--- src/rtl/fetch_pkg.sv ---
// Shared types and constants for the instruction-fetch front end.
package fetch_pkg;

    localparam int INST_W = 32;
    localparam int ADDR_W = 32;

    localparam logic [INST_W-1:0] HALT_INST = 32'hFFFF_FFFF;
    localparam logic [ADDR_W-1:0] PC_STEP   = 32'd4;

    // One queued fetch: the instruction word and the address of the next one.
    typedef struct packed {
        logic [INST_W-1:0] inst;
        logic [ADDR_W-1:0] pcplus4;
    } fetch_entry_t;

    // Byte address with the low two bits cleared (instructions are word aligned).
    function automatic logic [ADDR_W-1:0] align_word(input logic [ADDR_W-1:0] addr);
        return {addr[ADDR_W-1:2], 2'b00};
    endfunction

endpackage

--- src/rtl/fetch_fifo.sv ---
// Synchronous FIFO of fetch entries with a flush that wins over push and pop.
module fetch_fifo
    import fetch_pkg::*;
#(
    parameter int DEPTH = 4
) (
    input  logic                     CLK,
    input  logic                     RESET,
    input  logic                     i_push,
    input  logic                     i_pop,
    input  logic                     i_flush,
    input  fetch_entry_t             i_wdata,
    output fetch_entry_t             o_rdata,
    output logic                     o_full,
    output logic                     o_empty,
    output logic [$clog2(DEPTH):0]   o_count
);

    localparam int PTR_W = $clog2(DEPTH);

    fetch_entry_t       r_mem [DEPTH];
    logic [PTR_W-1:0]   r_wr_ptr;
    logic [PTR_W-1:0]   r_rd_ptr;
    logic [PTR_W:0]     r_count;

    logic               w_do_push;
    logic               w_do_pop;

    assign o_full    = (r_count == (PTR_W+1)'(DEPTH));
    assign o_empty   = (r_count == '0);
    assign o_count   = r_count;
    assign o_rdata   = r_mem[r_rd_ptr];

    // A full FIFO accepts a push only when the head leaves in the same cycle.
    assign w_do_push = i_push & (~o_full | i_pop);
    assign w_do_pop  = i_pop & ~o_empty;

    // Entry storage: written on accepted pushes only.
    // NOTE: the storage array has no reset; entries beyond the valid count are never observed.
    always_ff @(posedge CLK) begin
        if (w_do_push && !i_flush) begin
            r_mem[r_wr_ptr] <= i_wdata;
        end
    end

    // Pointer and count bookkeeping; flush behaves like a reset.
    // NOTE: sequential state uses non-blocking assignments so every flop sees pre-edge values.
    always_ff @(posedge CLK) begin
        if (RESET || i_flush) begin
            r_wr_ptr <= '0;
            r_rd_ptr <= '0;
            r_count  <= '0;
        end else begin
            // Power-of-two depth lets the pointers wrap naturally.
            if (w_do_push) r_wr_ptr <= r_wr_ptr + 1'b1;
            if (w_do_pop)  r_rd_ptr <= r_rd_ptr + 1'b1;
            case ({w_do_push, w_do_pop})
                2'b10:   r_count <= r_count + 1'b1;
                2'b01:   r_count <= r_count - 1'b1;
                default: r_count <= r_count;
            endcase
        end
    end

endmodule

--- src/rtl/fetch_queue.sv ---
// Fetch front end: owns the PC, detects the halt word and arbitrates
// redirects against sequential fetch pushes into a small FIFO.
module fetch_queue
    import fetch_pkg::*;
#(
    parameter int                DEPTH    = 4,
    parameter logic [ADDR_W-1:0] RESET_PC = 32'h0000_0000
) (
    input  logic                   CLK,
    input  logic                   RESET,
    input  logic                   ENABLE,
    input  logic                   redirect_valid,
    input  logic [ADDR_W-1:0]      redirect_pc,
    output logic [ADDR_W-1:0]      fetch_addr,
    input  logic [INST_W-1:0]      imem_data,
    output logic                   out_valid,
    input  logic                   out_ready,
    output logic [INST_W-1:0]      out_inst,
    output logic [ADDR_W-1:0]      out_pcplus4,
    output logic                   halted,
    output logic [$clog2(DEPTH):0] occupancy
);

    logic [ADDR_W-1:0] r_pc;
    logic              r_halted;

    logic              w_full;
    logic              w_empty;
    logic              w_pop;
    logic              w_push;
    logic [ADDR_W-1:0] w_pcplus4;
    fetch_entry_t      w_wdata;
    fetch_entry_t      w_head;

    assign w_pcplus4  = r_pc + PC_STEP;
    assign w_wdata    = '{inst: imem_data, pcplus4: w_pcplus4};
    assign fetch_addr = r_pc >> 2;
    assign out_valid  = ~w_empty;
    assign halted     = r_halted;

    assign w_pop  = out_valid & out_ready;
    assign w_push = ENABLE & ~r_halted & ~redirect_valid & (~w_full | w_pop);

    fetch_fifo #(
        .DEPTH   (DEPTH)
    ) u_fifo (
        .CLK     (CLK),
        .RESET   (RESET),
        .i_push  (w_push),
        .i_pop   (w_pop),
        .i_flush (redirect_valid),
        .i_wdata (w_wdata),
        .o_rdata (w_head),
        .o_full  (w_full),
        .o_empty (w_empty),
        .o_count (occupancy)
    );

    // Head presentation: zeros when the queue is empty so stale entries never leak.
    // NOTE: outputs get defaults first so no path leaves them unassigned (no latch).
    always_comb begin
        out_inst    = '0;
        out_pcplus4 = '0;
        if (!w_empty) begin
            out_inst    = w_head.inst;
            out_pcplus4 = w_head.pcplus4;
        end
    end

    // PC and halt state: reset, then redirect, then sequential advance on push.
    always_ff @(posedge CLK) begin
        if (RESET) begin
            r_pc     <= RESET_PC;
            r_halted <= 1'b0;
        end else if (redirect_valid) begin
            r_pc     <= align_word(redirect_pc);
            r_halted <= 1'b0;
        end else if (w_push) begin
            r_pc <= w_pcplus4;
            // The halt word itself is queued; fetching stops after it.
            if (imem_data == HALT_INST) begin
                r_halted <= 1'b1;
            end
        end
    end

endmodule

--- config.mk ---
export PLATFORM = asap7
export DESIGN_NAME = fetch_queue
export DESIGN_NICKNAME = d
export VERILOG_FILES = /design/src/rtl/fetch_pkg.sv /design/src/rtl/fetch_fifo.sv /design/src/rtl/fetch_queue.sv
export SDC_FILE = /design/constraint.sdc
export NUM_CORES = 1
export LEC_CHECK = 0
export ABC_AREA = 1
export ABC_CLOCK_PERIOD_IN_PS = 365
export BUFFER_PORTS_ARGS = -buffer_cell BUFx2_ASAP7_75t_R
export CAP_MARGIN = 20
export CORE_MARGIN = 1
export CORE_UTILIZATION = 55
export CORNER = BC
export CTS_CLUSTER_DIAMETER = 10
export DETAILED_ROUTE_END_ITERATION = 12
export MAX_ROUTING_LAYER = M5
export PLACE_DENSITY_LB_ADDON = 0.12
export SLEW_MARGIN = 10
export SYNTH_ARGS = -nofsm -noshare
export SYNTH_HDL_FRONTEND = slang
export SYNTH_SLANG_ARGS = --single-unit
--- constraint.sdc ---
# times in ps, capacitances in fF
create_clock -name CLK -period 365 [get_ports CLK]
set_input_delay 73 -clock CLK [delete_from_list [all_inputs] [get_ports CLK]]
set_output_delay 73 -clock CLK [all_outputs]
set_load 0.5 [all_outputs]
==> results of run 1 <==
-- placed cells by master, fill, tap and decap left out, types with 12 or more instances in the layout --
master,Yosys,routed
AO21x1,468,468
DFFHQNx1,288,287
NOR2x1,254,251
BUFx2,101,176
AOI21x1,117,117
NAND2x1,73,73
INVx1,66,64
OAI21x1,53,53
AND2x2,38,38
BUFx8,0,32
AOI22x1,26,26
XOR2x2,17,17
BUFx6f,5,15
BUFx3,11,14
NAND3x1,12,12
-- per-stage QoR --
step	hold slack [ps]	power, mW	cells	setup WS [ps]
3_3_place_gp	34.2	2.08	1788	73.6
4_1_cts	13.8	3.08	1851	20.9
2_1_floorplan	33.3	2.00	1576	120
6_report	17.0	3.07	1851	16.3
3_5_place_dp	34.7	2.08	1788	72.6
5_1_grt	11.9	3.15	1851	5.88
-- layer usage --
metal  global-route usage  vias up  wire length [um]
M5                 0.0202        0                91
M7                      -        -                 0
M2                  0.266     7481              1730
M4                 0.0261      119               323
M6                      -        0                 0
M1                      -     5515                 -
M3                  0.217      624              1950
-- Yosys cell counts --
cell type / count / area share
NOR2x1: 254 / 0.11
AO31x2: 1 / 0.0012
NAND2x2: 6 / 0.0043
AO22x1: 4 / 0.0026
BUFx4f: 3 / 0.0017
OA21x2: 8 / 0.0040
INVx1: 66 / 0.014
DFFHQNx1: 288 / 0.41
BUFx3: 11 / 0.0048
XOR2x2: 17 / 0.013
NOR2x2: 4 / 0.0029
AOI21x1: 117 / 0.067
AND2x2: 38 / 0.016
BUFx6f: 5 / 0.0036
INVx2: 1 / 0.00029
NOR3x1: 6 / 0.0048
AND3x1: 2 / 0.00086
TIELOx1: 1 / 0.00022
OR2x2: 2 / 0.00086
OAI21x1: 53 / 0.031
AND4x1: 6 / 0.0030
AOI22x1: 26 / 0.019
BUFx2: 101 / 0.036
NAND3x1: 12 / 0.0095
NAND2x1: 73 / 0.032
AO21x1: 468 / 0.20
-- state kept, by name (all words and copies together) (netlist names), named ones only --
signal,cells
u_fifo.r_mem,248
u_fifo.o_count,3
halted,1
u_fifo.r_wr_ptr,2
r_pc,30
u_fifo.r_rd_ptr,2
-- final cells by class --
class                           instances  area (um2)  area share
Clock buffer                           61        8.81      0.0397
Clock inverter                          2       0.175    0.000789
Inverter                               67        2.97      0.0134
Multi-Input combinational cell       1097         106       0.479
Sequential cell                       288        84.0       0.379
Tap cell                              140        4.08      0.0184
Tie cell                                4       0.175    0.000789
Timing Repair Buffer                  192        15.3      0.0690
-- cell families after synthesis --
logic type / synth area share
simple gates: 0.184
buf+inv: 0.0610
other cells: 0.000216
compound gates: 0.327
flops: 0.415
xor+xnor: 0.0135
-- final timing paths --
check,endpoint
hold / removal,r_pc[27]
setup reg to reg,u_fifo.r_mem[3][21]
hold reg to reg,u_fifo.r_mem[3][22]
setup / recovery,out_inst[30]
-- power breakdown --
group | switching [mW] | leakage [nW] | internal (mW) | total [mW]
logic | 0.227 | 83.8 | 0.269 | 0.496
clock network | 0.433 | 7.47 | 0.593 | 1.03
registers | 0.110 | 41.4 | 1.44 | 1.55
total | 0.770 | 133 | 2.30 | 3.07
-- worst max-delay path, cell delays in order, from the launching register on --
cell and delay [ps]:
DFFHQNx2 46, BUFx6f 36, AO21x1 35, AO21x1 18, AOI21x1 8, BUFx2 16
==> impl_metrics.tcl, run 1 <==
set metrics [dict create \
    wire_per_inst_um 2.21 \
    area.growth.synth_to_final_pct 9.53 \
    design_area_um2 222 \
    holdBufCountCts 0 \
    rows 70 \
    clk_pin_slew_ps 12 \
    grt_max_degree 125 \
    cts_tree "built" \
    power_density_mw_per_mm2 13900 \
    setup_viol 0 \
    syn_area_um2 202 \
    slew_headroom 0.435 \
    n_antenna_cell 0 \
    ioPinCount 170 \
    cp_data_required_time_ps 292 \
    rsz0062_at_grt "false" \
    r2r_slack_ps 88 \
    first_global_vias 12700 \
    tns_ps 0 \
    core_area_um2 361 \
    startpoint_type "flop" \
    worst_hold_path_type "input port to flop" \
    regToRegStartpoint "u_fifo.o_count[1]" \
    fmax_ghz 2.87 \
    finalNetCount 1754 \
    cts_resized 0 \
    hpwlAfterDp_um 2700 \
    postCtsSetupBuffers 0 \
    ys_seq_elements 288 \
    dieArea_um2 449 \
    peakVddDrop_uv 3600 \
    path_max_fanout 124 \
    synth_seq_area_share 0.415 \
    outcome "completed" \
    hold_depth 3 \
    grt_pass1_wl_um 6460 \
    cts_max_level 2 \
    synthCells 1573 \
    gp_congestion 0.577 \
    crit_path_end_kind "primary output" \
    fin_crit_sh 0.955 \
    leakagePower_nw 133 \
    grt_usage 0.142 \
    die_x_um 21.2 \
    routed_via_density 7.42 \
    critPathArrivalTime_ps 276 \
    vias 13700 \
    finalWirelength_um 4100 \
    root_buffer "BUFx4" \
    period_minus_slack_ps 349 \
    ys_types 26 \
    drc 0 \
    drt_iter0_markers 302 \
    tightest_slew_ps 181 \
    grt_overflow 0 \
    min-delay-start "redirect_pc[27]" \
    worstRegToRegCells 8 \
    maxCapViolCount 0 \
    fp.dieH_um 21.2 \
    antenna_left 0 \
    clk_latency_ps 71 \
    cts_buffers 35 \
    start_util 0.560 \
    cts.path.max_buffers 3 \
    timing.final.max_slew_violations 0 \
    skew_ps 4.74 \
    synth.yosys.warnings 1 \
    fillers 1949 \
    io_buffers 163 \
    final_util 0.614 \
    firstDrtPassIters 3 \
    critPathKind "flop to primary output" \
    layout-drive-gt1-share 0.198 \
    syn_area_per_cell_um2 0.129 \
    hold_violations 0 \
    cts.sinks 288 \
    postPlaceCellArea_um2 213 \
]
Note: power is estimated with default switching activity, not from simulation.
==> run 2: changes to the inputs <==
--- a/config.mk
+++ b/config.mk
@@ -16,6 +16,7 @@
 export DETAILED_ROUTE_END_ITERATION = 12
 export MAX_ROUTING_LAYER = M5
 export PLACE_DENSITY_LB_ADDON = 0.12
+export REMOVE_ABC_BUFFERS = 1
 export SLEW_MARGIN = 10
 export SYNTH_ARGS = -nofsm -noshare
 export SYNTH_HDL_FRONTEND = slang
==> impl_metrics.tcl, run 2 (synthesis results as in run 1) <==
set metrics [dict create \
    slew_headroom 0.324 \
    rsz0062_at_grt "false" \
    n_antenna_cell 0 \
    postPlaceCellArea_um2 213 \
    layout-drive-gt1-share 0.196 \
    mostFrequentLayoutCell "AO21x1" \
    critPathKind "flop to primary output" \
    outcome "complete, but fails checks" \
    rows 70 \
    core_area_um2 361 \
    p_sw_frac 0.253 \
    wire_per_inst_um 2.33 \
    power_frac_seq 0.512 \
    clk_latency_ps 71 \
    hold_violations 0 \
    fmax_ghz 2.68 \
    cts_tree "built" \
    timing.final.max_slew_violations 0 \
    finalNetCount 1754 \
    cp_data_required_time_ps 292 \
    tightest_slew_ps 216 \
    design_area_um2 222 \
    power_mw 3.03 \
    cts.path.max_buffers 3 \
    finalWirelength_um 4300 \
    clkPwrFrac 0.324 \
    routed_via_density 7.51 \
    critPathArrivalTime_ps 300 \
    hpwlAfterDp_um 2800 \
    cts_buffers 34 \
    skew_ps 4.76 \
    drt_iter0_markers 274 \
    cts.sinks 288 \
    netSwitchingPower_mw 0.767 \
    crit_path_end_kind "primary output" \
    violations "negative setup slack" \
    dieArea_um2 449 \
    path_max_fanout 124 \
    final_util 0.613 \
    final_cell_mix "468 x AO21x1, 286 x DFFHQNx1, 251 x NOR2x1" \
    largest_register_ffs 248 \
    first_global_vias 12800 \
    grt_overflow 0 \
    leakagePower_nw 133 \
    p_int_mw 2.26 \
    io_buffers 163 \
    startpoint_type "flop" \
    antenna_left 0 \
    maxCapViolCount 0 \
    grt_max_degree 125 \
    worst_hold_path_type "input port to flop" \
    root_buffer "BUFx4" \
    cts_max_level 2 \
    firstDrtPassIters 3 \
    fin_ws_ps -8.43 \
    die_x_um 21.2 \
    gp_congestion 0.604 \
    grt_pass1_wl_um 6680 \
    clk_pin_slew_ps 12 \
    fin_crit_sh 1.02 \
    holdBufCountCts 0 \
    start_util 0.560 \
    comb_power_share 0.164 \
    period_minus_slack_ps 373 \
    area.growth.synth_to_final_pct 9.45 \
    peakVddDrop_uv 4000 \
    grt_usage 0.147 \
    ioPinCount 170 \
    tns_ps -63.8 \
    setup_viol 10 \
    power_density_mw_per_mm2 13700 \
    top_register "u_fifo.r_mem" \
    fp.dieH_um 21.2 \
    drc 0 \
    vias 13900 \
]
run 2: layout make-up:
class	instances	area (um2)
Fill cell	1969	140
Multi-Input combinational cell	1097	106
Sequential cell	288	84.0
Timing Repair Buffer	193	15.8
Clock buffer	56	8.14
Tap cell	140	4.08
Inverter	67	2.99
Tie cell	4	0.175
Clock inverter	2	0.146
run 2: worst paths after layout:
kind,startpoint,endpoint,slack [ps],depth (start not counted)
setup / recovery,flop,out_inst[2],-8,5
hold / removal,redirect_pc[12],r_pc[12],17,3
setup reg to reg,u_fifo.o_count[1],r_pc[2],76,8
hold reg to reg,u_fifo.r_mem[3][22],u_fifo.r_mem[3][22],35,1
run 2: worst max-delay path, stage by stage, from the launching register on:
cell and delay, ps:
DFFHQNx2 46, BUFx8 37, AO21x1 38, AO21x1 18, AOI21x1 10, BUFx2 17
run 2: metrics by stage:
stage / hold slack [ps] / setup slack [ps] / instances
2_1_floorplan: 33.5 / -407 / 1456
3_3_place_gp: 34.2 / 62.0 / 1789
3_5_place_dp: 34.4 / 61.3 / 1789
4_1_cts: 13.3 / 10.1 / 1847
5_1_grt: 12.3 / 2.91 / 1847
6_report: 17.2 / -8.43 / 1847
run 2: power groups by stage:
| stage | sequential [mW] | clock, mW | combinational (mW) |
|---|---|---|---|
| final | 1.55 | 0.979 | 0.497 |
| after global routing | 1.56 | 1.02 | 0.521 |
| after CTS | 1.55 | 0.985 | 0.498 |
| after detailed placement | 1.59 | 0 | 0.495 |
| after global placement | 1.58 | 0 | 0.492 |
| after floorplan | 1.58 | 0 | 0.422 |
run 2: layer usage:
metal / share of wire / routed length [um] / GRT usage / vias up
M7: 0 / 0 / - / -
M6: 0 / 0 / - / 0
M5: 0.023 / 99 / 0.0202 / 0
M4: 0.083 / 358 / 0.0281 / 118
M3: 0.47 / 2020 / 0.222 / 667
M2: 0.42 / 1820 / 0.280 / 7571
M1: - / - / - / 5511
run 2: what timing repair did:
| action | in CTS | in global routing |
|---|---|---|
| resized for setup | 0 | 3 |
| endpoints found under the setup margin | 0 | 7 |
| setup buffers | 0 | 0 |
==> run 3: changes to the inputs <==
--- a/config.mk
+++ b/config.mk
@@ -9,8 +9,10 @@
 export ABC_CLOCK_PERIOD_IN_PS = 365
 export BUFFER_PORTS_ARGS = -buffer_cell BUFx2_ASAP7_75t_R
 export CAP_MARGIN = 20
+export CELL_PAD_IN_SITES_DETAIL_PLACEMENT = 2
+export CELL_PAD_IN_SITES_GLOBAL_PLACEMENT = 2
 export CORE_MARGIN = 1
-export CORE_UTILIZATION = 55
+export CORE_UTILIZATION = 42
 export CORNER = BC
 export CTS_CLUSTER_DIAMETER = 10
 export DETAILED_ROUTE_END_ITERATION = 12
==> impl_metrics.tcl, run 3 (synthesis results as in run 1) <==
set metrics [dict create \
    comb_power_share 0.168 \
    leakagePower_nw 133 \
    period_minus_slack_ps 351 \
    postCtsSetupBuffers 0 \
    start_util 0.422 \
    top_register "u_fifo.r_mem" \
    mostFrequentLayoutCell "AO21x1" \
    finalNonFillerCells 1843 \
    postPlaceCellArea_um2 214 \
    final_cell_mix "468 x AO21x1, 286 x DFFHQNx1, 251 x NOR2x1" \
    cts_max_level 1 \
    die_x_um 24.0 \
    rsz0062_at_grt "false" \
    p_sw_frac 0.258 \
    cp_top_family "flip-flops" \
    cp_data_required_time_ps 292 \
    drc 0 \
    cts_buffers 17 \
    ioPinCount 170 \
    tns_ps 0 \
    maxCapViolCount 0 \
    clk_pin_slew_ps 16 \
    timing.final.max_slew_violations 0 \
    fin_crit_sh 0.961 \
    power_mw 3.00 \
    place_ws_ps 83.3 \
    grt_max_degree 125 \
    cp_slowest_stage_delay_ps 58 \
    ff_latch_area_um2 84.0 \
    cts_resized 0 \
    finalNetCount 1740 \
    tightest_slew_ps 165 \
    grt_overflow 0 \
    largest_register_ffs 248 \
    dp.cells 1814 \
    multi_input_area_um2 106 \
    fp.dieH_um 24.0 \
    design_area_um2 221 \
    cp_num_buf_inv 2 \
    fmax_ghz 2.85 \
    hpwlAfterDp_um 3330 \
    firstDrtPassIters 4 \
    cts.sinks 288 \
    setup_viol 0 \
    crit_path_end_kind "primary output" \
    power_frac_seq 0.517 \
    layout-drive-gt1-share 0.184 \
    wire_per_inst_um 2.69 \
    critPathArrivalTime_ps 278 \
    crit_chain "NAND2x2, NOR2x2, BUFx24, AOI21x1, BUFx2" \
    antenna_left 0 \
    routed_via_density 7.60 \
    netSwitchingPower_mw 0.774 \
    outcome "completed" \
    p_int_mw 2.22 \
    skew_ps 6.49 \
    first_global_vias 13900 \
    area.growth.synth_to_final_pct 9.20 \
    power_density_mw_per_mm2 13600 \
    fin_ws_ps 14.1 \
    fillers 3023 \
    timing.hold.ws_ps 21.4 \
    vias 14000 \
    root_buffer "BUFx8" \
    dieArea_um2 574 \
    grt_pass1_wl_um 7680 \
    core_area_um2 479 \
    hold_violations 0 \
    clk_latency_ps 65 \
    rows 81 \
    holdBufCountCts 0 \
    cts.path.max_buffers 3 \
    crit_slowest_cell "DFFHQNx1" \
    gp_congestion 0.569 \
    clkPwrFrac 0.315 \
    critPathKind "flop to primary output" \
    finalWirelength_um 4960 \
    grt_usage 0.134 \
    final_util 0.461 \
    drt_iter0_markers 296 \
    peakVddDrop_uv 7490 \
    slew_headroom 0.486 \
    path_max_fanout 29 \
    startpoint_type "flop" \
    cts_tree "built" \
    worst_hold_path_type "input port to flop" \
    io_buffers 163 \
    n_antenna_cell 0 \
]
## run 3: changes by cell type in the layout (fill, tap and decap cells not counted), moves of 3 or more
cell     previous run  this run
BUFx8              30         3
BUFx16f             0        14
BUFx2             176       165
BUFx3              13        22
BUFx4               5         0
BUFx6f             14         9
BUFx4f              7         4
## run 3: worst min-delay path, stage by stage
cell,delay (ps)
BUFx2,11
AOI22x1,8
AOI21x1,7
## run 3: final timing paths
check | cells after the start | startpoint | slack (ps) | endpoint
worst max-delay path | 5 | u_fifo.o_count[1] | 14 | out_inst[1]
worst min-delay path | 3 | redirect_pc[17] | 21 | r_pc[17]
worst max register to register | 8 | r_pc[2] | 102 | u_fifo.r_mem[0][29]
worst min register to register | 1 | u_fifo.r_mem[0][31] | 35 | u_fifo.r_mem[0][31]
## run 3: area by class of cell
| class | instances | share of cell area |
|---|---|---|
| clock buffer | 27 | 0.0306 |
| clock inverter | 2 | 0.000791 |
| inverter | 67 | 0.0135 |
| multi-input combinational | 1097 | 0.481 |
| sequential | 288 | 0.380 |
| tap | 162 | 0.0214 |
| tie | 4 | 0.000791 |
| timing repair buffer | 196 | 0.0723 |
## run 3: power groups by stage
stage | sequential [mW] | combinational (mW) | clock [mW]
after CTS | 1.55 | 0.507 | 0.955
after detailed placement | 1.59 | 0.505 | 0
after global routing | 1.56 | 0.531 | 0.990
after global placement | 1.59 | 0.498 | 0
final | 1.55 | 0.504 | 0.944
after floorplan | 1.58 | 0.422 | 0
## run 3: layer usage
metal  routed length (um)  GRT usage  vias up
M7                      0          -        -
M6                      0          -        0
M5                     93     0.0154        0
M4                    246     0.0168      113
M3                   2420      0.216      462
M2                   2200      0.252     7960
M1                      -          -     5471
